The PDK used here is ASAP7 with modified .lib files: the timing, capacitance and power values were changed, while the .lef, .gds and wire RC files are unchanged. All results below are for the modified .lib, and differ from what the original PDK gives.

===== src/rtl/tone_noise_gen_pkg.sv =====
// Shared constants and helpers for the tone/noise generator: LFSR taps per
// width, the legal-width check and a small popcount used by the mix stage.
package tone_noise_pkg;

    localparam logic [31:0] TAPS_8  = 32'h0000_00B8;
    localparam logic [31:0] TAPS_16 = 32'h0000_B400;
    localparam logic [31:0] TAPS_24 = 32'h00E1_0000;
    localparam logic [31:0] TAPS_32 = 32'hA300_0000;

    function automatic logic [31:0] lfsr_taps(input int width);
        logic [31:0] t;
        t = '0;
        case (width)
            8:       t = TAPS_8;
            16:      t = TAPS_16;
            24:      t = TAPS_24;
            32:      t = TAPS_32;
            default: t = '0;
        endcase
        return t;
    endfunction

    function automatic bit noise_w_legal(input int width);
        return (width == 8) || (width == 16) || (width == 24) || (width == 32);
    endfunction

    // Up to eight tone channels feed the mix, so an 8-bit input covers every build.
    function automatic logic [3:0] popcount(input logic [7:0] v);
        logic [3:0] c;
        c = '0;
        for (int i = 0; i < 8; i++) begin
            c = c + {3'b000, v[i]};
        end
        return c;
    endfunction

endpackage


===== src/rtl/tone_noise_gen_div_ch.sv =====
// One divisor channel: holds div, counts to div-1 and toggles a registered
// square bit. tick flags the terminal-count cycle combinationally.
module tone_div_ch
    import tone_noise_pkg::*;
#(
    parameter int DIV_W = 32
) (
    input  logic             clk,
    input  logic             rst,
    input  logic             load,
    input  logic [DIV_W-1:0] load_val,
    input  logic             en,
    output logic             sq,
    output logic             tick
);

    logic [DIV_W-1:0] div;
    logic [DIV_W-1:0] cnt;
    logic             active;
    logic             at_end;

    // A load on the terminal cycle wins, so tick is suppressed with it.
    always_comb begin
        active = en && (div != '0);
        at_end = active && (cnt == div - DIV_W'(1));
        tick   = at_end && !load;
    end

    always_ff @(posedge clk) begin
        if (rst) begin
            div <= '0;
            cnt <= '0;
            sq  <= 1'b0;
        end else if (load) begin
            div <= load_val;
            cnt <= '0;
            sq  <= 1'b0;
        end else if (!active) begin
            cnt <= '0;
            sq  <= 1'b0;
        end else if (at_end) begin
            cnt <= '0;
            sq  <= ~sq;
        end else begin
            cnt <= cnt + DIV_W'(1);
        end
    end

endmodule


===== src/rtl/tone_noise_gen.sv =====
// Multi-channel square-wave tone generator with optional Galois LFSR noise
// source (macro TONE_NOISE_GEN_NOISE_EN) and a registered count of high sources.
module tone_noise_gen
    import tone_noise_pkg::*;
#(
    parameter int CHANNELS = 4,
    parameter int DIV_W    = 32,
    parameter int NOISE_W  = 16
) (
    input  logic                            clk_clk,
    input  logic                            reset_reset,
    input  logic                            wr_en,
    input  logic [$clog2(CHANNELS+1)-1:0]   wr_addr,
    input  logic [DIV_W-1:0]                wr_data,
    input  logic [CHANNELS-1:0]             ch_en,
    input  logic                            noise_en,
    output logic [CHANNELS-1:0]             tone_out,
    output logic [NOISE_W-1:0]              noise_out,
    output logic                            noise_pulse,
    output logic [$clog2(CHANNELS+2)-1:0]   mix_out
);

    localparam int AW    = $clog2(CHANNELS+1);
    localparam int MIX_W = $clog2(CHANNELS+2);

    if (!noise_w_legal(NOISE_W) || CHANNELS < 1 || CHANNELS > 8) begin : g_bad_params
        $error("tone_noise_gen: NOISE_W must be 8/16/24/32 and CHANNELS 1..8");
    end

    // wr_en is a single-cycle strobe with no back-pressure: the addressed
    // divisor is loaded on that edge; addresses above CHANNELS match nothing.
    logic [CHANNELS-1:0] tone_tick_unused;

    for (genvar g = 0; g < CHANNELS; g++) begin : g_ch
        tone_div_ch #(.DIV_W(DIV_W)) u_ch (
            .clk      (clk_clk),
            .rst      (reset_reset),
            .load     (wr_en && (wr_addr == AW'(g))),
            .load_val (wr_data),
            .en       (ch_en[g]),
            .sq       (tone_out[g]),
            .tick     (tone_tick_unused[g])
        );
    end

`ifdef TONE_NOISE_GEN_NOISE_EN
    localparam logic [NOISE_W-1:0] NOISE_TAPS = NOISE_W'(lfsr_taps(NOISE_W));

    logic               noise_tick;
    logic               noise_sq_unused;
    logic [NOISE_W-1:0] lfsr;

    tone_div_ch #(.DIV_W(DIV_W)) u_noise_div (
        .clk      (clk_clk),
        .rst      (reset_reset),
        .load     (wr_en && (wr_addr == AW'(CHANNELS))),
        .load_val (wr_data),
        .en       (noise_en),
        .sq       (noise_sq_unused),
        .tick     (noise_tick)
    );

    // The all-zero guard takes priority so a corrupted state recovers in one edge.
    always_ff @(posedge clk_clk) begin
        if (reset_reset) begin
            lfsr        <= NOISE_W'(1);
            noise_pulse <= 1'b0;
        end else begin
            noise_pulse <= noise_tick;
            if (lfsr == '0) begin
                lfsr <= NOISE_W'(1);
            end else if (noise_tick) begin
                lfsr <= (lfsr >> 1) ^ (lfsr[0] ? NOISE_TAPS : '0);
            end
        end
    end

    assign noise_out = lfsr;
`else
    assign noise_out   = '0;
    assign noise_pulse = 1'b0;
`endif

    logic [3:0] mix_next;

    always_comb begin
        mix_next = popcount(8'(tone_out)) + {3'b000, noise_out[0] & noise_en};
    end

    always_ff @(posedge clk_clk) begin
        if (reset_reset) begin
            mix_out <= '0;
        end else begin
            mix_out <= mix_next[MIX_W-1:0];
        end
    end

endmodule


===== config.mk =====
export PLATFORM = asap7
export DESIGN_NAME = tone_noise_gen
export DESIGN_NICKNAME = d
export VERILOG_FILES = /design/src/rtl/tone_noise_gen_pkg.sv /design/src/rtl/tone_noise_gen_div_ch.sv /design/src/rtl/tone_noise_gen.sv
export SDC_FILE = /design/constraint.sdc
export NUM_CORES = 1
export LEC_CHECK = 0
export BC_NLDM_LIB_FILES = /design/modified/asap7sc7p5t_AO_RVT_FF_nldm_211120.lib /design/modified/asap7sc7p5t_INVBUF_RVT_FF_nldm_220122.lib /design/modified/asap7sc7p5t_OA_RVT_FF_nldm_211120.lib /design/modified/asap7sc7p5t_SIMPLE_RVT_FF_nldm_211120.lib /design/modified/asap7sc7p5t_SEQ_RVT_FF_nldm_220123.lib
export BUFFER_PORTS_ARGS = -buffer_cell BUFx2_ASAP7_75t_R
export CAP_MARGIN = 0
export CELL_PAD_IN_SITES_DETAIL_PLACEMENT = 0
export CELL_PAD_IN_SITES_GLOBAL_PLACEMENT = 1
export CORE_UTILIZATION = 43
export CORNER = BC
export CTS_BUF_LIST = BUFx8_ASAP7_75t_R
export CTS_CLUSTER_DIAMETER = 20
export DETAILED_ROUTE_END_ITERATION = 16
export GPL_TIMING_DRIVEN = 0
export PLACE_DENSITY = 0.74
export RECOVER_POWER = 50
export SLEW_MARGIN = 20
export SYNTH_ARGS = -nofsm -noshare
export SYNTH_HDL_FRONTEND = slang
export SYNTH_SLANG_ARGS = --single-unit

===== constraint.sdc =====
# times in ps, capacitances in fF
create_clock -name clk_clk -period 1900 [get_ports clk_clk]
set_input_delay 0 -clock clk_clk [delete_from_list [all_inputs] [get_ports clk_clk]]
set_output_delay 0 -clock clk_clk [all_outputs]
set_load 1 [all_outputs]

===== asap7_excerpts/config.mk =====
# From asap7/config.mk (excerpt)
# A value set with ?= is a default, which the design's own settings replace.
export DONT_USE_CELLS          = *x1p*_ASAP7* *xp*_ASAP7*
export DONT_USE_CELLS          += SDF* ICG*
export IO_PLACER_H             ?= M4
export IO_PLACER_V             ?= M5
export PLACE_DENSITY ?= 0.60
export MIN_ROUTING_LAYER       ?= M2
export MIN_CLK_ROUTING_LAYER   ?= M4
export MAX_ROUTING_LAYER       ?= M7

===== asap7_excerpts/tech.lef =====
# From asap7/lef/asap7_tech_1x_201209.lef (excerpt)
LAYER M2
  TYPE ROUTING ;
  DIRECTION HORIZONTAL ;
  WIDTH 0.018 ;
  PITCH 0.045 0.036 ;
END M2
LAYER M3
  TYPE ROUTING ;
  DIRECTION VERTICAL ;
  PITCH 0.036 ;
  WIDTH 0.018 ;
END M3
LAYER M4
  TYPE ROUTING ;
  DIRECTION HORIZONTAL ;
  PITCH 0.048 ;
  WIDTH 0.024 ;
END M4
LAYER M5
  TYPE ROUTING ;
  DIRECTION VERTICAL ;
  PITCH 0.048 ;
  WIDTH 0.024 ;
END M5
LAYER M6
  TYPE ROUTING ;
  DIRECTION HORIZONTAL ;
  PITCH 0.064 ;
  WIDTH 0.032 ;
END M6
LAYER M7
  TYPE ROUTING ;
  DIRECTION VERTICAL ;
  PITCH 0.064 ;
  WIDTH 0.032 ;
  TYPE ROUTING ;
  DIRECTION VERTICAL ;
END M7
# From asap7/lef/asap7sc7p5t_28_R_1x_220121a.lef (excerpt)
SITE asap7sc7p5t
  CLASS CORE ;
  SIZE 0.054 BY 0.270 ;
END asap7sc7p5t

===== asap7_excerpts/setRC.tcl =====
# From asap7/setRC.tcl (excerpt)
# Resistance in kohm and capacitance in fF, per um of wire. Final timing uses extracted values instead.
set_layer_rc -layer M2 -resistance 4.62311E-02 -capacitance 1.84542E-01
set_layer_rc -layer M3 -resistance 3.63251E-02 -capacitance 1.53955E-01
set_layer_rc -layer M4 -resistance 2.03083E-02 -capacitance 1.89434E-01
set_layer_rc -layer M5 -resistance 1.93005E-02 -capacitance 1.71593E-01
set_layer_rc -layer M6 -resistance 1.18619E-02 -capacitance 1.76146E-01
set_layer_rc -layer M7 -resistance 1.25311E-02 -capacitance 1.47030E-01
set_wire_rc -signal -resistance 3.23151E-02 -capacitance 1.73323E-01
set_wire_rc -clock -resistance 5.13971E-02 -capacitance 1.44549E-01

===== asap7_excerpts/modified/cells.lib =====
/* modified .lib (not the original values) */
/* Excerpt of the modified library that the flow read. It holds, for a selection of cell families,
   the type with the most total area after synthesis of run 1. Some cells of the worst setup path
   after layout of run 1 are included. Some of that path's arcs have their delay table, with only
   the index points near the path's slews and loads. The other tables are samples, cut to their
   first index points. Units and nominal conditions, the same in each file, are given once.
   Everything else is left out. */
/* /design/modified/asap7sc7p5t_AO_RVT_FF_nldm_211120.lib (modified) */
library (asap7sc7p5t_AO_RVT_FF_nldm_211120) {
  delay_model : table_lookup;
  capacitive_load_unit (1,ff);
  leakage_power_unit : "1pW";
  time_unit : "1ps";
  voltage_unit : "1V";
  nom_voltage : 0.77;
  lu_table_template (delay_template_7x7_x1) {
    variable_1 : input_net_transition;
    variable_2 : total_output_net_capacitance;
  }
  cell (AO21x1_ASAP7_75t_R) {
    area : 0.08748;
    leakage_power () {
      value : 71.3531;
    }
    pin (Y) {
      direction : output;
      function : "(A1 * A2) + (B)";
      timing () {
        related_pin : "A1";
        timing_sense : positive_unate;
        timing_type : combinational;
        cell_rise (delay_template_7x7_x1) {
          index_1 ("5, 10, 20");
          index_2 ("0.72, 1.44, 2.88");
          values ( \
            "13.2899, 15.7416, 20.133", \
            "14.2362, 16.6919, 21.0775", \
            "15.803, 18.3036, 22.7358" \
          );
        }
      }
    }
    pin (A1) {
      direction : input;
      capacitance : 0.73781;
    }
    pin (A2) {
      direction : input;
      capacitance : 0.754666;
    }
    pin (B) {
      direction : input;
      capacitance : 0.755011;
    }
  }
}
/* /design/modified/asap7sc7p5t_INVBUF_RVT_FF_nldm_220122.lib (modified) */
library (asap7sc7p5t_INVBUF_RVT_FF_nldm_211120) {
  lu_table_template (delay_template_7x7_x1) {
    variable_1 : input_net_transition;
    variable_2 : total_output_net_capacitance;
  }
  cell (BUFx2_ASAP7_75t_R) {
    area : 0.0729;
    leakage_power () {
      value : 64.3642;
    }
    pin (Y) {
      direction : output;
      function : "A";
    }
    pin (A) {
      direction : input;
      capacitance : 0.611665;
    }
  }
  cell (BUFx6f_ASAP7_75t_R) {
    area : 0.1458;
    pin (Y) {
      direction : output;
      function : "A";
      timing () {
        related_pin : "A";
        timing_sense : positive_unate;
        timing_type : combinational;
        cell_fall (delay_template_7x7_x1) {
          index_1 ("10, 20, 40");
          index_2 ("2.88, 5.76, 11.52");
          values ( \
            "21.3842, 23.9746, 28.392", \
            "26.305, 28.9355, 33.272", \
            "33.3675, 36.144, 40.6816" \
          );
        }
      }
    }
    pin (A) {
      direction : input;
      capacitance : 1.41315;
    }
  }
  cell (INVx1_ASAP7_75t_R) {
    area : 0.04374;
    leakage_power () {
      value : 15.3296;
    }
    pin (Y) {
      direction : output;
      function : "!A";
      timing () {
        related_pin : "A";
        timing_sense : negative_unate;
        timing_type : combinational;
        cell_rise (delay_template_7x7_x1) {
          index_1 ("5, 10, 20");
          index_2 ("0.72, 1.44");
          values ( \
            "7.1558, 9.8767", \
            "9.19217, 12.1936", \
            "12.074, 16.0609" \
          );
        }
      }
    }
    pin (A) {
      direction : input;
      capacitance : 0.96404;
    }
  }
}
/* /design/modified/asap7sc7p5t_OA_RVT_FF_nldm_211120.lib (modified) */
library (asap7sc7p5t_OA_RVT_FF_nldm_211120) {
  lu_table_template (delay_template_7x7_x1) {
    variable_1 : input_net_transition;
    variable_2 : total_output_net_capacitance;
  }
  cell (OA211x2_ASAP7_75t_R) {
    area : 0.11664;
    leakage_power () {
      value : 98.883;
    }
    pin (Y) {
      direction : output;
      function : "(A1 * B * C) + (A2 * B * C)";
      timing () {
        related_pin : "A1";
        timing_sense : positive_unate;
        timing_type : combinational;
        cell_rise (delay_template_7x7_x1) {
          index_1 ("5, 10");
          index_2 ("1.44, 2.88, 5.76");
          values ( \
            "35.0398, 40.2607, 48.8838", \
            "37.6094, 42.6572, 51.3216" \
          );
        }
      }
    }
    pin (A1) {
      direction : input;
      capacitance : 0.589871;
    }
    pin (A2) {
      direction : input;
      capacitance : 0.621757;
    }
    pin (B) {
      direction : input;
      capacitance : 0.476349;
    }
    pin (C) {
      direction : input;
      capacitance : 0.487514;
    }
  }
}
/* /design/modified/asap7sc7p5t_SIMPLE_RVT_FF_nldm_211120.lib (modified) */
library (asap7sc7p5t_SIMPLE_RVT_FF_nldm_250407) {
  lu_table_template (delay_template_7x7) {
    variable_1 : input_net_transition;
    variable_2 : total_output_net_capacitance;
  }
  power_lut_template (power_template_7x7) {
    variable_1 : input_transition_time;
    variable_2 : total_output_net_capacitance;
  }
  cell (AND2x2_ASAP7_75t_R) {
    area : 0.08748;
    pin (Y) {
      direction : output;
      function : "(A * B)";
      timing () {
        related_pin : "B";
        timing_sense : positive_unate;
        timing_type : combinational;
        cell_rise (delay_template_7x7) {
          index_1 ("10, 20");
          index_2 ("1.44, 2.88");
          values ( \
            "17.4481, 20.1736", \
            "20.3547, 23.0788" \
          );
        }
      }
    }
    pin (A) {
      direction : input;
      capacitance : 0.814359;
    }
    pin (B) {
      direction : input;
      capacitance : 0.830896;
    }
  }
  cell (AND3x1_ASAP7_75t_R) {
    area : 0.08748;
    cell_leakage_power : 60.6134;
    leakage_power () {
      value : 60.6134;
    }
    pin (Y) {
      direction : output;
      function : "(A * B * C)";
    }
    pin (A) {
      direction : input;
      capacitance : 0.940784;
    }
    pin (B) {
      direction : input;
      capacitance : 0.881924;
    }
    pin (C) {
      direction : input;
      capacitance : 0.9294;
    }
  }
  cell (MAJx2_ASAP7_75t_R) {
    area : 0.13122;
    cell_leakage_power : 80.7536;
    leakage_power () {
      value : 80.7536;
    }
    pin (Y) {
      direction : output;
      function : "(A * B) + (A * C) + (B * C)";
      timing () {
        related_pin : "A";
        timing_sense : positive_unate;
        timing_type : combinational;
        cell_rise (delay_template_7x7) {
          index_1 ("5, 10, 20");
          index_2 ("1.44, 2.88, 5.76");
          values ( \
            "17.918, 20.6902, 25.4325", \
            "19.4753, 22.2432, 26.974", \
            "22.5558, 25.3155, 30.0352" \
          );
        }
      }
    }
    pin (A) {
      direction : input;
      capacitance : 0.699694;
    }
    pin (B) {
      direction : input;
      capacitance : 1.32574;
    }
    pin (C) {
      direction : input;
      capacitance : 1.14168;
    }
  }
  cell (NAND2x1_ASAP7_75t_R) {
    area : 0.08748;
    cell_leakage_power : 35.7812;
    leakage_power () {
      value : 35.7812;
    }
    pin (Y) {
      direction : output;
      function : "(!A) + (!B)";
      timing () {
        related_pin : "A";
        timing_sense : negative_unate;
        timing_type : combinational;
        cell_rise (delay_template_7x7) {
          index_1 ("5, 10, 20");
          index_2 ("0.72, 1.44, 2.88");
          values ( \
            "14.7344, 18.5387, 25.9337", \
            "17.8486, 21.6756, 29.1209", \
            "23.3592, 27.9127, 35.6516" \
          );
        }
      }
      internal_power () {
        related_pin : "B";
        rise_power (power_template_7x7) {
          index_1 ("5, 10");
          index_2 ("0.72, 1.44");
          values ( \
            "0.261582, 0.285994", \
            "0.238578, 0.259758" \
          );
        }
      }
    }
    pin (A) {
      direction : input;
      capacitance : 1.48899;
    }
    pin (B) {
      direction : input;
      capacitance : 1.49116;
    }
  }
  cell (NOR2x1_ASAP7_75t_R) {
    area : 0.08748;
    cell_leakage_power : 21.1015;
    leakage_power () {
      value : 21.1015;
    }
    pin (Y) {
      direction : output;
      function : "(!A * !B)";
      timing () {
        related_pin : "A";
        timing_sense : negative_unate;
        timing_type : combinational;
        cell_rise (delay_template_7x7) {
          index_1 ("5, 10");
          index_2 ("0.72, 1.44");
          values ( \
            "7.96274, 10.1797", \
            "9.39302, 11.6807" \
          );
        }
      }
    }
    pin (A) {
      direction : input;
      capacitance : 1.45985;
    }
    pin (B) {
      direction : input;
      capacitance : 1.47961;
    }
  }
  cell (OR3x1_ASAP7_75t_R) {
    area : 0.08748;
    cell_leakage_power : 42.956;
    leakage_power () {
      value : 42.956;
    }
    pin (Y) {
      direction : output;
      function : "(A) + (B) + (C)";
    }
    pin (A) {
      direction : input;
      capacitance : 0.882488;
    }
    pin (B) {
      direction : input;
      capacitance : 0.827802;
    }
    pin (C) {
      direction : input;
      capacitance : 0.872462;
    }
  }
  cell (OR3x2_ASAP7_75t_R) {
    area : 0.10206;
    pin (Y) {
      direction : output;
      function : "(A) + (B) + (C)";
      timing () {
        related_pin : "C";
        timing_sense : positive_unate;
        timing_type : combinational;
        cell_fall (delay_template_7x7) {
          index_1 ("40, 80, 160");
          index_2 ("1.44, 2.88, 5.76");
          values ( \
            "57.558, 63.2728, 72.4671", \
            "66.4211, 72.2989, 81.7315", \
            "81.0221, 87.2339, 97.2286" \
          );
        }
      }
    }
    pin (A) {
      direction : input;
      capacitance : 0.883671;
    }
    pin (B) {
      direction : input;
      capacitance : 0.827731;
    }
    pin (C) {
      direction : input;
      capacitance : 0.868601;
    }
  }
  cell (OR5x2_ASAP7_75t_R) {
    area : 0.13122;
    pin (Y) {
      direction : output;
      function : "(A) + (B) + (C) + (D) + (E)";
      timing () {
        related_pin : "B";
        timing_sense : positive_unate;
        timing_type : combinational;
        cell_fall (delay_template_7x7) {
          index_1 ("20, 40, 80, 160");
          index_2 ("5.76, 11.52");
          values ( \
            "90.6459, 108.371", \
            "99.0687, 116.827", \
            "113.72, 131.811", \
            "136.971, 155.171" \
          );
        }
      }
      timing () {
        related_pin : "E";
        timing_sense : positive_unate;
        timing_type : combinational;
        cell_fall (delay_template_7x7) {
          index_1 ("20, 40, 80");
          index_2 ("2.88, 5.76");
          values ( \
            "85.7274, 96.7204", \
            "90.4205, 101.417", \
            "97.1581, 108.326" \
          );
        }
      }
    }
    pin (A) {
      direction : input;
      capacitance : 0.765805;
    }
    pin (B) {
      direction : input;
      capacitance : 0.705433;
    }
    pin (C) {
      direction : input;
      capacitance : 0.702748;
    }
    pin (D) {
      direction : input;
      capacitance : 0.70258;
    }
    pin (E) {
      direction : input;
      capacitance : 0.759244;
    }
  }
  cell (TIELOx1_ASAP7_75t_R) {
    area : 0.04374;
    cell_leakage_power : 0.668569;
    leakage_power () {
      value : 0.668569;
    }
    pin (L) {
      direction : output;
      function : "0";
    }
  }
  cell (XNOR2x2_ASAP7_75t_R) {
    area : 0.16038;
    cell_leakage_power : 91.0754;
    leakage_power () {
      value : 91.0754;
    }
    pin (Y) {
      direction : output;
      function : "(A * B) + (!A * !B)";
      internal_power () {
        related_pin : "B";
        rise_power (power_template_7x7) {
          index_1 ("5, 10");
          index_2 ("1.44, 2.88, 5.76");
          values ( \
            "0.93532, 0.95008, 0.962607", \
            "0.926385, 0.940262, 0.953555" \
          );
        }
      }
    }
    pin (A) {
      direction : input;
      capacitance : 1.19046;
    }
    pin (B) {
      direction : input;
      capacitance : 1.11577;
    }
  }
  cell (XOR2x2_ASAP7_75t_R) {
    area : 0.16038;
    pin (Y) {
      direction : output;
      function : "(A * !B) + (!A * B)";
      timing () {
        related_pin : "B";
        timing_sense : non_unate;
        timing_type : combinational;
        cell_rise (delay_template_7x7) {
          index_1 ("10, 20, 40");
          index_2 ("1.44, 2.88");
          values ( \
            "40.8813, 45.1087", \
            "45.6472, 49.8709", \
            "52.7776, 56.9824" \
          );
        }
      }
    }
    pin (A) {
      direction : input;
      capacitance : 1.09541;
    }
    pin (B) {
      direction : input;
      capacitance : 1.18991;
    }
  }
}
/* /design/modified/asap7sc7p5t_SEQ_RVT_FF_nldm_220123.lib (modified) */
library (asap7sc7p5t_SEQ_RVT_FF_nldm_220123) {
  lu_table_template (delay_template_7x7) {
    variable_1 : input_net_transition;
    variable_2 : total_output_net_capacitance;
  }
  power_lut_template (passive_power_template_7x1) {
    variable_1 : input_transition_time;
  }
  cell (DFFHQNx1_ASAP7_75t_R) {
    area : 0.2916;
    leakage_power () {
      value : 106.996;
    }
    pin (QN) {
      direction : output;
      function : "IQN";
      timing () {
        related_pin : "CLK";
        timing_sense : non_unate;
        timing_type : rising_edge;
        cell_fall (delay_template_7x7) {
          index_1 ("5, 10, 20");
          index_2 ("2.88, 5.76, 11.52");
          values ( \
            "71.077, 86.2276, 111.497", \
            "73.6924, 88.8413, 114.086", \
            "78.3264, 93.4802, 118.777" \
          );
        }
      }
    }
    pin (CLK) {
      direction : input;
      capacitance : 0.652512;
      internal_power () {
        when : "(!D * !QN)";
        fall_power (passive_power_template_7x1) {
          index_1 ("5, 10, 20");
          values ( \
            "0.58395, 0.579237, 0.575042" \
          );
        }
      }
    }
    pin (D) {
      direction : input;
      capacitance : 0.776687;
    }
    ff (IQN,IQNN) {
      clocked_on : "CLK";
      next_state : "!D";
    }
  }
}

# results with the modified .lib
### Yosys cells after proc, flatten, opt, wreduce, memory -nomap -nowiden

Cells that the tools add are included.

* output and inout port bits: 24
* word-level logic and storage cells: 64
* flip-flop bits (word level): 263
* bits of input ports: 43

* add/sub/neg operators: 11
* eq/ne operators: 7
* bitwise logic cells: 8
* reductions and logical operators: 25

Operator list (number)
* $add 32x1->32 const B: 4
* $eq 32x32->1: 4
* $reduce_bool 32->1: 4
* $sub 32x1->32 const B: 4
* $reduce_or 4->1: 4
* $logic_and 1x1->1: 12
* $reduce_or 3->1: 4
* $not 1->1: 8
* $eq 3x2->1 const B: 2
* $add 2x1->3: 1
* $add 3x1->3: 1
* $eq 3x1->1 const B: 1
* $logic_not 3->1: 1
* $add 1x1->2: 1

### Depth between registers and ports, before layout

Gate-level depths: netlist of run 1.

* depth in word-level cells: 4
* mapped depth: 12

### Hierarchy

From an unflattened synthesis of run 1, not the netlist that was laid out.

* cells, all modules: 1780
* area total of the unflattened synthesis: 233.994 um2

Modules (own cells, without submodules)
* tone_div_ch: cells each 434, area an instance 57.504 um2, times used 4
* tone_noise_gen: cells each 44, area an instance 3.980 um2, times used 1

### Least setup slack after synthesis of run 1

No wires, ideal clock.

* path kind: register -> register
* start: reg g_ch[1].u_ch.cnt[1]
* end: reg g_ch[1].u_ch.cnt[31]
* data arrival time: 669.1 ps
* path buffers: 1
* cell stages (with the launch flop): 10
* path slack: 1204.9 ps
* period minus slack after synthesis: 695.1 ps
* setup time: 26.0 ps
* cell sequence: DFFHQNx1 > OR5x2 > OR5x1 > BUFx6f > OR4x2 > OR5x2 > OR4x2 > OR3x2 > XOR2x2 > AND2x2

* word-level cells in the longest chain between the ends: 3

RTL lines
* start, declared: line tone_noise_gen_div_ch.sv:18 `logic [DIV_W-1:0] cnt;`
* start signal, assigned: line tone_noise_gen_div_ch.sv:45 `cnt <= cnt + DIV_W'(1);`
* parallel branches: the longest is 3 deep, another holds $add 32x1->32

Several ways; the timed one is not identified.
A chain may end at the register's enable or synchronous reset.

### Final worst setup path of run 1

Ends and elaborated chain as after synthesis.

### The excerpt's cells in the synthesized netlist of run 1

Cells by type
* DFFHQNx1: number 263, area 76.691 um2
* XNOR2x2: number 160, area 25.661 um2
* NAND2x1: number 227, area 19.858 um2
* OA211x2: number 136, area 15.863 um2
* AND3x1: number 144, area 12.597 um2
* BUFx2: number 141, area 10.279 um2
* XOR2x2: number 56, area 8.981 um2
* OR3x1: number 66, area 5.774 um2
* AND2x2: number 44, area 3.849 um2
* INVx1: number 60, area 2.624 um2
* AO21x1: number 28, area 2.449 um2
* NOR2x1: number 13, area 1.137 um2
* OR3x2: number 5, area 0.510 um2
* MAJx2: number 3, area 0.394 um2
* OR5x2: number 3, area 0.394 um2
* BUFx6f: number 2, area 0.292 um2
* TIELOx1: number 1, area 0.044 um2
* types not in the excerpt (22): number 329, area 36.887 um2
* total: number 1681, area 224.284 um2

### Slew, load and delay along the final worst setup path of run 1

Extracted parasitics: loads include the wires, and delays are computed at the effective capacitance, not at the whole load.

* path kind: register -> register
* clock arrival at the launching flip-flop: 107.4 ps

Arcs
* DFFHQNx1: pins CLK -> QN, edge in and out rise -> fall, wire delay to the input 0.0 ps, input slew 19.8 ps, fanout 5, load capacitance 5.39 fF, cell delay 91.2 ps
* OR5x2: pins B -> Y, edge in and out fall -> fall, wire delay to the input 0.4 ps, input slew 64.6 ps, fanout 6, load capacitance 6.34 fF, cell delay 109.7 ps
* OR5x1: pins D -> Y, edge in and out fall -> fall, wire delay to the input 0.7 ps, input slew 54.4 ps, fanout 1, load capacitance 1.44 fF, cell delay 78.7 ps
* BUFx6f: pins A -> Y, edge in and out fall -> fall, wire delay to the input 0.1 ps, input slew 30.8 ps, fanout 7, load capacitance 7.56 fF, cell delay 33.8 ps
* OR4x2: pins B -> Y, edge in and out fall -> fall, wire delay to the input 1.4 ps, input slew 18.1 ps, fanout 5, load capacitance 5.51 fF, cell delay 77.5 ps
* OR5x2: pins E -> Y, edge in and out fall -> fall, wire delay to the input 1.0 ps, input slew 46.3 ps, fanout 4, load capacitance 5.31 fF, cell delay 100.3 ps
* OR4x2: pins D -> Y, edge in and out fall -> fall, wire delay to the input 1.1 ps, input slew 49.8 ps, fanout 4, load capacitance 4.80 fF, cell delay 84.6 ps
* OR3x2: pins C -> Y, edge in and out fall -> fall, wire delay to the input 0.9 ps, input slew 43.7 ps, fanout 2, load capacitance 2.45 fF, cell delay 62.3 ps
* XOR2x2: pins B -> Y, edge in and out fall -> rise, wire delay to the input 0.3 ps, input slew 26.9 ps, fanout 1, load capacitance 0.90 fF, cell delay 46.5 ps
* AND2x2: pins B -> Y, edge in and out rise -> rise, wire delay to the input 0.1 ps, input slew 13.3 ps, fanout 1, load capacitance 0.98 fF, cell delay 17.5 ps

* data arrival time: 815.3 ps
* data required time: 1994.6 ps
* path slack: 1179.3 ps

# results with the modified .lib
==> flow_summary.ini, run 1 <==
[status]
status = completed

[placed_design]
port_buffers = 47
dp.cells = 1912
place.detailed.hpwl_um = 3782
place_congestion = 0.5854
place_area_sq_um = 233.3

[drt]
drcViolationCount = 0
wl_per_cell_um = 2.463
vias_per_cell = 7.688
routed_wl_um = 5201
m2Wirelength_um = 2124
drt_first_iter_violations = 329
drt-pass1-iter-count = 4
postRouteAntennaNets = 0
wl_m4_um = 420
m3_length_um = 2531
top_layer_used = M5
vias = 16240

[timing]
maxSlewHeadroom_pct = 64.19
slew_viol_final = 0
fin_worst_skew_ps = 7.907
hold_viol = 0
clock.fmax_mhz = 1388
fin_crit_ps = 720.7
rsz0062_at_grt = no
tightest_slew_ps = 114.6
setup_tns_ps = 0
fin_crit_sh_pct = 37.93
setup_viol = 0

[synthesis]
yosys_warnings = 1
synth_area_leaders = DFFHQNx1, XNOR2x2, NAND2x1, OA211x2, AND3x1
ys_async_sr_fraction_pct = 0
synth_common_cells = DFFHQNx1, NAND2x1, XNOR2x2
synth.top_cell.area_share_pct = 34.19
ys.flop_type = DFFHQNx1
synth_cell_types = 39
synth_top_area_cell = DFFHQNx1
avgSynthCellArea_sq_um = 0.1334
netlist_area_sq_um = 224.3
yosysSeqAreaShare_pct = 34.19
syn_inst = 1681
ys_ff_latch = 263
synth.most_common_cell = DFFHQNx1

[min_path]
hold_path.class = in2reg

[layout]
seqCellArea_sq_um = 76.69
nFillCells = 2618
antennaDiodeCount = 0
multi_input_area_sq_um = 133.8
nets = 1971
design_area_sq_um = 251.3
drive_gt1_share_pct = 44.03
stdcell_count = 2112
areaGrowthSynthToFinish_pct = 12.06

[critical_path]
r2r-start = g_ch[1].u_ch.cnt[1]$_SDFF_PP0_
critPathTopFamily = simple AND/OR/NAND/NOR gates
r2r-end = g_ch[1].u_ch.cnt[31]$_SDFF_PP0_
crit_end = g_ch[1].u_ch.cnt[31]$_SDFF_PP0_
cp_cell_sequence = OR5x2 -> OR5x1 -> BUFx6f -> OR4x2 -> OR5x2 -> OR4x2 -> OR3x2 -> XOR2x2 -> AND2x2
cp_data_arrival_time_ps = 815
cp-start-kind = flip-flop
slowest_delay_ps = 110
crit_buf_inv = 1
worst-setup-path-type = reg2reg
cp.required_ps = 1995
endpoint_kind = flip-flop
worstSetupStartpoint = g_ch[1].u_ch.cnt[1]$_SDFF_PP0_
reg2reg_depth = 9
path_max_fanout = 7
cp.depth = 9
regToRegSetupSlack_ps = 1179
slowest_stage = OR5x2

[floorplan]
die-width_um = 24.84
core_area_sq_um = 516.8
initial_utilization_pct = 43.40
dieArea_sq_um = 616.9
num_io_pins = 67
rows = 84
dieHeight_um = 24.84

[global_route]
grt_pass1_vias = 14880
gr-total-overflow = 0
grt_pass1_wl_um = 7925
grt_usage_pct = 10.07
grt_max_degree = 11

[clock_tree]
clockBufferDepth = 3
cts_root_buf = BUFx8
htreeDepth = 2
cts_inserted_buffers = 35
cts.sinks = 263
ctsHoldBuffers = 146
cts_resized = 0
insertion_delay_ps = 109
cts_tree = done
cts_setup_buffers = 0
clk_pin_slew_ps = 20

[pwr]
ir_drop_uv = 544.7
p_per_area_nw_per_um2 = 1965
leakage_nw = 123.6

[run]
maxCapViolCount = 0
-- metrics by stage --
| stage | power (mW) | utilization (%) | setup WS (ps) | hold WS [ps] |
|---|---|---|---|---|
| floorplan | 0.2854 | - | 1205 | 3.075 |
| global placement | 0.2996 | 45.14 | 1182 | 40.74 |
| detailed placement | 0.3002 | 45.14 | 1181 | 41.18 |
| CTS | 0.4946 | 48.63 | 1182 | 1.080 |
| global route | 0.5071 | 48.63 | 1165 | 3.137 |
| finish | 0.4937 | 48.63 | 1179 | 7.108 |
-- how the worst min path moves through the flow --
stage	end	cells past startpoint	from	slack (ps)
2_1_floorplan	g_ch[2].u_ch.sq$_SDFFE_PP0P_	2	reset_reset	3
3_3_place_gp	g_ch[2].u_ch.sq$_SDFFE_PP0P_	3	reset_reset	41
3_5_place_dp	g_ch[2].u_ch.sq$_SDFFE_PP0P_	3	reset_reset	41
4_1_cts	g_ch[3].u_ch.div[22]$_SDFFE_PP0P_	5	wr_data[22]	1
5_1_grt	g_ch[3].u_ch.div[22]$_SDFFE_PP0P_	5	wr_data[22]	3
6_report	g_ch[1].u_ch.div[22]$_SDFFE_PP0P_	5	wr_data[22]	7
-- cell usage in the layout, fill, tap and decap left out, drive strengths merged --
cell	netlist	routed
INV	60	76
NOR2	13	13
DFFHQN	263	263
AND4	85	85
OR4	34	34
AOI22	2	2
TIELO	1	17
AO22	1	1
OR5	27	27
XOR2	56	56
BUF	149	380
AND3	144	144
OA21	17	17
AO221	1	1
OAI22	1	1
NAND2	227	227
MAJ	3	3
OR2	41	41
AOI211	7	7
XNOR2	160	160
AO211	1	1
FA	1	1
AO21	28	28
OAI21	31	31
OR3	73	73
NAND3	14	14
AND5	35	35
AND2	44	44
NOR3	5	5
AOI21	17	17
OA211	136	136
AO32	2	2
OA31	2	2
-- per-layer routing --
layer / vias up / global-route usage, %
M3: 721 / 20.33
M4: 103 / 2.020
M1: 6386 / -
M5: 0 / 2.093
M2: 9027 / 24.37
M6: 0 / 0
M7: - / 0
-- cell type report --
class / instances / area share (%)
Multi-Input combinational cell: 1208 / 53.25
Sequential cell: 263 / 30.51
Clock buffer: 38 / 2.645
Timing Repair Buffer: 193 / 5.598
Clock inverter: 16 / 0.2901
Tie cell: 17 / 0.2959
Buffer: 149 / 4.415
Inverter: 60 / 1.044
Tap cell: 168 / 1.949
-- power breakdown --
group / total [mW] / internal [mW] / leakage, nW / switching [mW]
clock: 0.192 / 0.103 / 4.42 / 0.0893
sequential: 0.176 / 0.171 / 30.7 / 0.00548
combinational: 0.125 / 0.0600 / 88.5 / 0.0652
-- sequential cells by signal (all words and copies together) (netlist names) --
signal	count
g_ch.u_ch.cnt	128
g_ch.u_ch.div	128
g_ch.u_ch.sq	4
mix_out	3
-- worst register-to-register path, delay by kind of cell, from the launching register on --
kind / cells / stage delay (ps)
xor+xnor: 1 / 47
simple gates: 7 / 536
flops: 1 / 91
buf+inv: 1 / 34
-- kinds of logic after synthesis --
family          after synthesis  share of synthesized area [%]
compound gates              246                          12.70
xor+xnor                    216                          15.45
fa+ha+maj                     4                         0.2665
buf+inv                     209                          6.117
flops                       263                          34.19
other cells                   1                        0.01950
simple gates                742                          31.26
Note: power is estimated with default switching activity, not from simulation.
==> run 2: changes to the inputs <==
--- a/config.mk
+++ b/config.mk
@@ -16,7 +16,7 @@
 export CTS_CLUSTER_DIAMETER = 20
 export DETAILED_ROUTE_END_ITERATION = 16
 export GPL_TIMING_DRIVEN = 0
-export PLACE_DENSITY = 0.74
+export PLACE_DENSITY = 0.77
 export RECOVER_POWER = 50
 export SLEW_MARGIN = 20
 export SYNTH_ARGS = -nofsm -noshare
==> constraint.sdc (replaced) <==
# times in ps, capacitances in fF
create_clock -name clk_clk -period 630 [get_ports clk_clk]
set_input_delay 0 -clock clk_clk [delete_from_list [all_inputs] [get_ports clk_clk]]
set_output_delay 0 -clock clk_clk [all_outputs]
set_load 1 [all_outputs]
# results with the modified .lib
==> flow_summary.ini, run 2 (synthesis gave the netlist of run 1 again) <==
[status]
status = completed

[critical_path]
endpoint_kind = flip-flop
cp_data_arrival_time_ps = 710
path_max_fanout = 9
cp.required_ps = 725
worst-setup-path-type = reg2reg
cp-start-kind = flip-flop

[floorplan]
dieArea_sq_um = 616.9
core_area_sq_um = 516.8
dieHeight_um = 24.84
die-width_um = 24.84
initial_utilization_pct = 43.40
num_io_pins = 67
rows = 84

[clock_tree]
clockBufferDepth = 3
htreeDepth = 2
cts_tree = done
cts_inserted_buffers = 35
cts_root_buf = BUFx8
clk_pin_slew_ps = 20
insertion_delay_ps = 108
cts.sinks = 263

[timing]
maxSlewHeadroom_pct = 65.18
clock.fmax_mhz = 1627
fin_crit_ps = 614.8
fin_worst_skew_ps = 6.883
rsz0062_at_grt = no
tightest_slew_ps = 111.4
slew_viol_final = 0
setup_viol = 0
setup_tns_ps = 0
fin_crit_sh_pct = 97.59
fin_hold_ws_ps = 7.454
hold_viol = 0

[pwr]
switchingPower_mw = 0.4905
p_int_mw = 1.057
ir_drop_uv = 1682
combPwrFrac_pct = 24.6
sw_frac_of_total_pct = 31.69
p_per_area_nw_per_um2 = 6053
seqPwrFrac_pct = 34.3
power.total_mw = 1.548
p_clk_share_pct = 41.1
leakage_nw = 128.6

[layout]
design_area_sq_um = 255.7
most-common-layout-cells = BUFx2, DFFHQNx1, NAND2x1
drive_gt1_share_pct = 45.87
final_common_cell = BUFx2
nets = 2003
nFillCells = 2699
post-route-util_pct = 49.47
reg_top3 = g_ch.u_ch.cnt (128), g_ch.u_ch.div (128), g_ch.u_ch.sq (4)
areaGrowthSynthToFinish_pct = 13.99
antennaDiodeCount = 0

[global_route]
grt_usage_pct = 9.978
grt_pass1_vias = 14930
grt_pass1_wl_um = 7865
grt_max_degree = 12
gr-total-overflow = 0

[run]
maxCapViolCount = 0

[placed_design]
place.detailed.hpwl_um = 3722
port_buffers = 47
place_congestion = 0.5905
place_area_sq_um = 233.5

[min_path]
hold_path.class = in2reg

[drt]
routed_wl_um = 5183
drt_first_iter_violations = 363
wl_per_cell_um = 2.408
vias_per_cell = 7.689
postRouteAntennaNets = 0
drcViolationCount = 0
vias = 16550
drt-pass1-iter-count = 4
==> run 2: cell types whose count changed in the layout (fill, tap and decap cells not counted), moves of 4 or more <==
cell,previous run,this run
BUFx2,334,321
BUFx8,38,44
OR3x2,5,9
OR5x1,24,20
DFFHQNx1,263,257
OR5x2,3,7
BUFx3,6,51
DFFHQNx2,0,6
OR3x1,66,62
==> run 2: timing repair <==
item / 4_1_cts / 5_1_grt
gates resized for setup: 10 / 7
cloned: 0 / 0
hold buffers: 145 / 0
setup endpoints to repair: 47 / 58
endpoints found under the hold margin: 169 / 0
setup buffers: 23 / 11
pin swaps: 21 / 7
==> run 2: power by group through the flow <==
stage                     clock [mW]  combinational (mW)  sequential (mW)
after CTS                      0.643               0.377            0.530
after detailed placement           0               0.354            0.550
after global placement             0               0.353            0.550
after floorplan                    0               0.313            0.548
final                          0.637               0.381            0.530
after global routing           0.666               0.394            0.531
==> run 2: cell type report <==
type | count | area (sq um) | share of cell area [%]
sequential | 263 | 76.78 | 30.03
tap | 168 | 4.899 | 1.916
clock buffer | 44 | 7.698 | 3.011
clock inverter | 18 | 0.8311 | 0.3251
tie | 17 | 0.7436 | 0.2908
timing repair buffer | 226 | 16.97 | 6.638
inverter | 60 | 2.624 | 1.027
multi-input combinational | 1208 | 134.0 | 52.40
buffer | 148 | 11.15 | 4.363
==> run 2: critical path: stages, from the launching register on <==
cell	delay, ps
DFFHQNx2	85
OR5x2	85
OR5x1	75
OR3x2	57
OR5x1	60
BUFx3	38
OR3x2	66
OR3x1	65
XOR2x2	50
AND2x2	17
==> run 2: through the flow <==
stage / setup slack (ps) / instances
after CTS: -5.340 / 2142
final: 15.21 / 2152
after global placement: -82.56 / 1912
after detailed placement: -85.25 / 1912
after global routing: 2.418 / 2152
after floorplan: -58.94 / 1697
==> run 2: worst paths after layout <==
| check | from | end | slack, ps | cells past startpoint |
|---|---|---|---|---|
| setup / recovery | g_ch[3].u_ch.cnt[2]$_SDFF_PP0_ | g_ch[3].u_ch.cnt[27]$_SDFF_PP0_ | 15 | 9 |
| hold reg to reg | g_ch[0].u_ch.cnt[0]$_SDFF_PP0_ | g_ch[0].u_ch.cnt[0]$_SDFF_PP0_ | 88 | 2 |
| hold / removal | wr_data[0] | g_ch[1].u_ch.div[0]$_SDFFE_PP0P_ | 7 | 5 |
| setup reg to reg | g_ch[3].u_ch.cnt[2]$_SDFF_PP0_ | g_ch[3].u_ch.cnt[27]$_SDFF_PP0_ | 15 | 9 |
==> run 2: metal layers <==
metal  wire length, um  global-route usage [%]
M2                2184                   24.67
M3                2484                   19.75
M4                 385                   1.906
M5                 129                   2.133
M6                   0                       0
M7                   0                       0
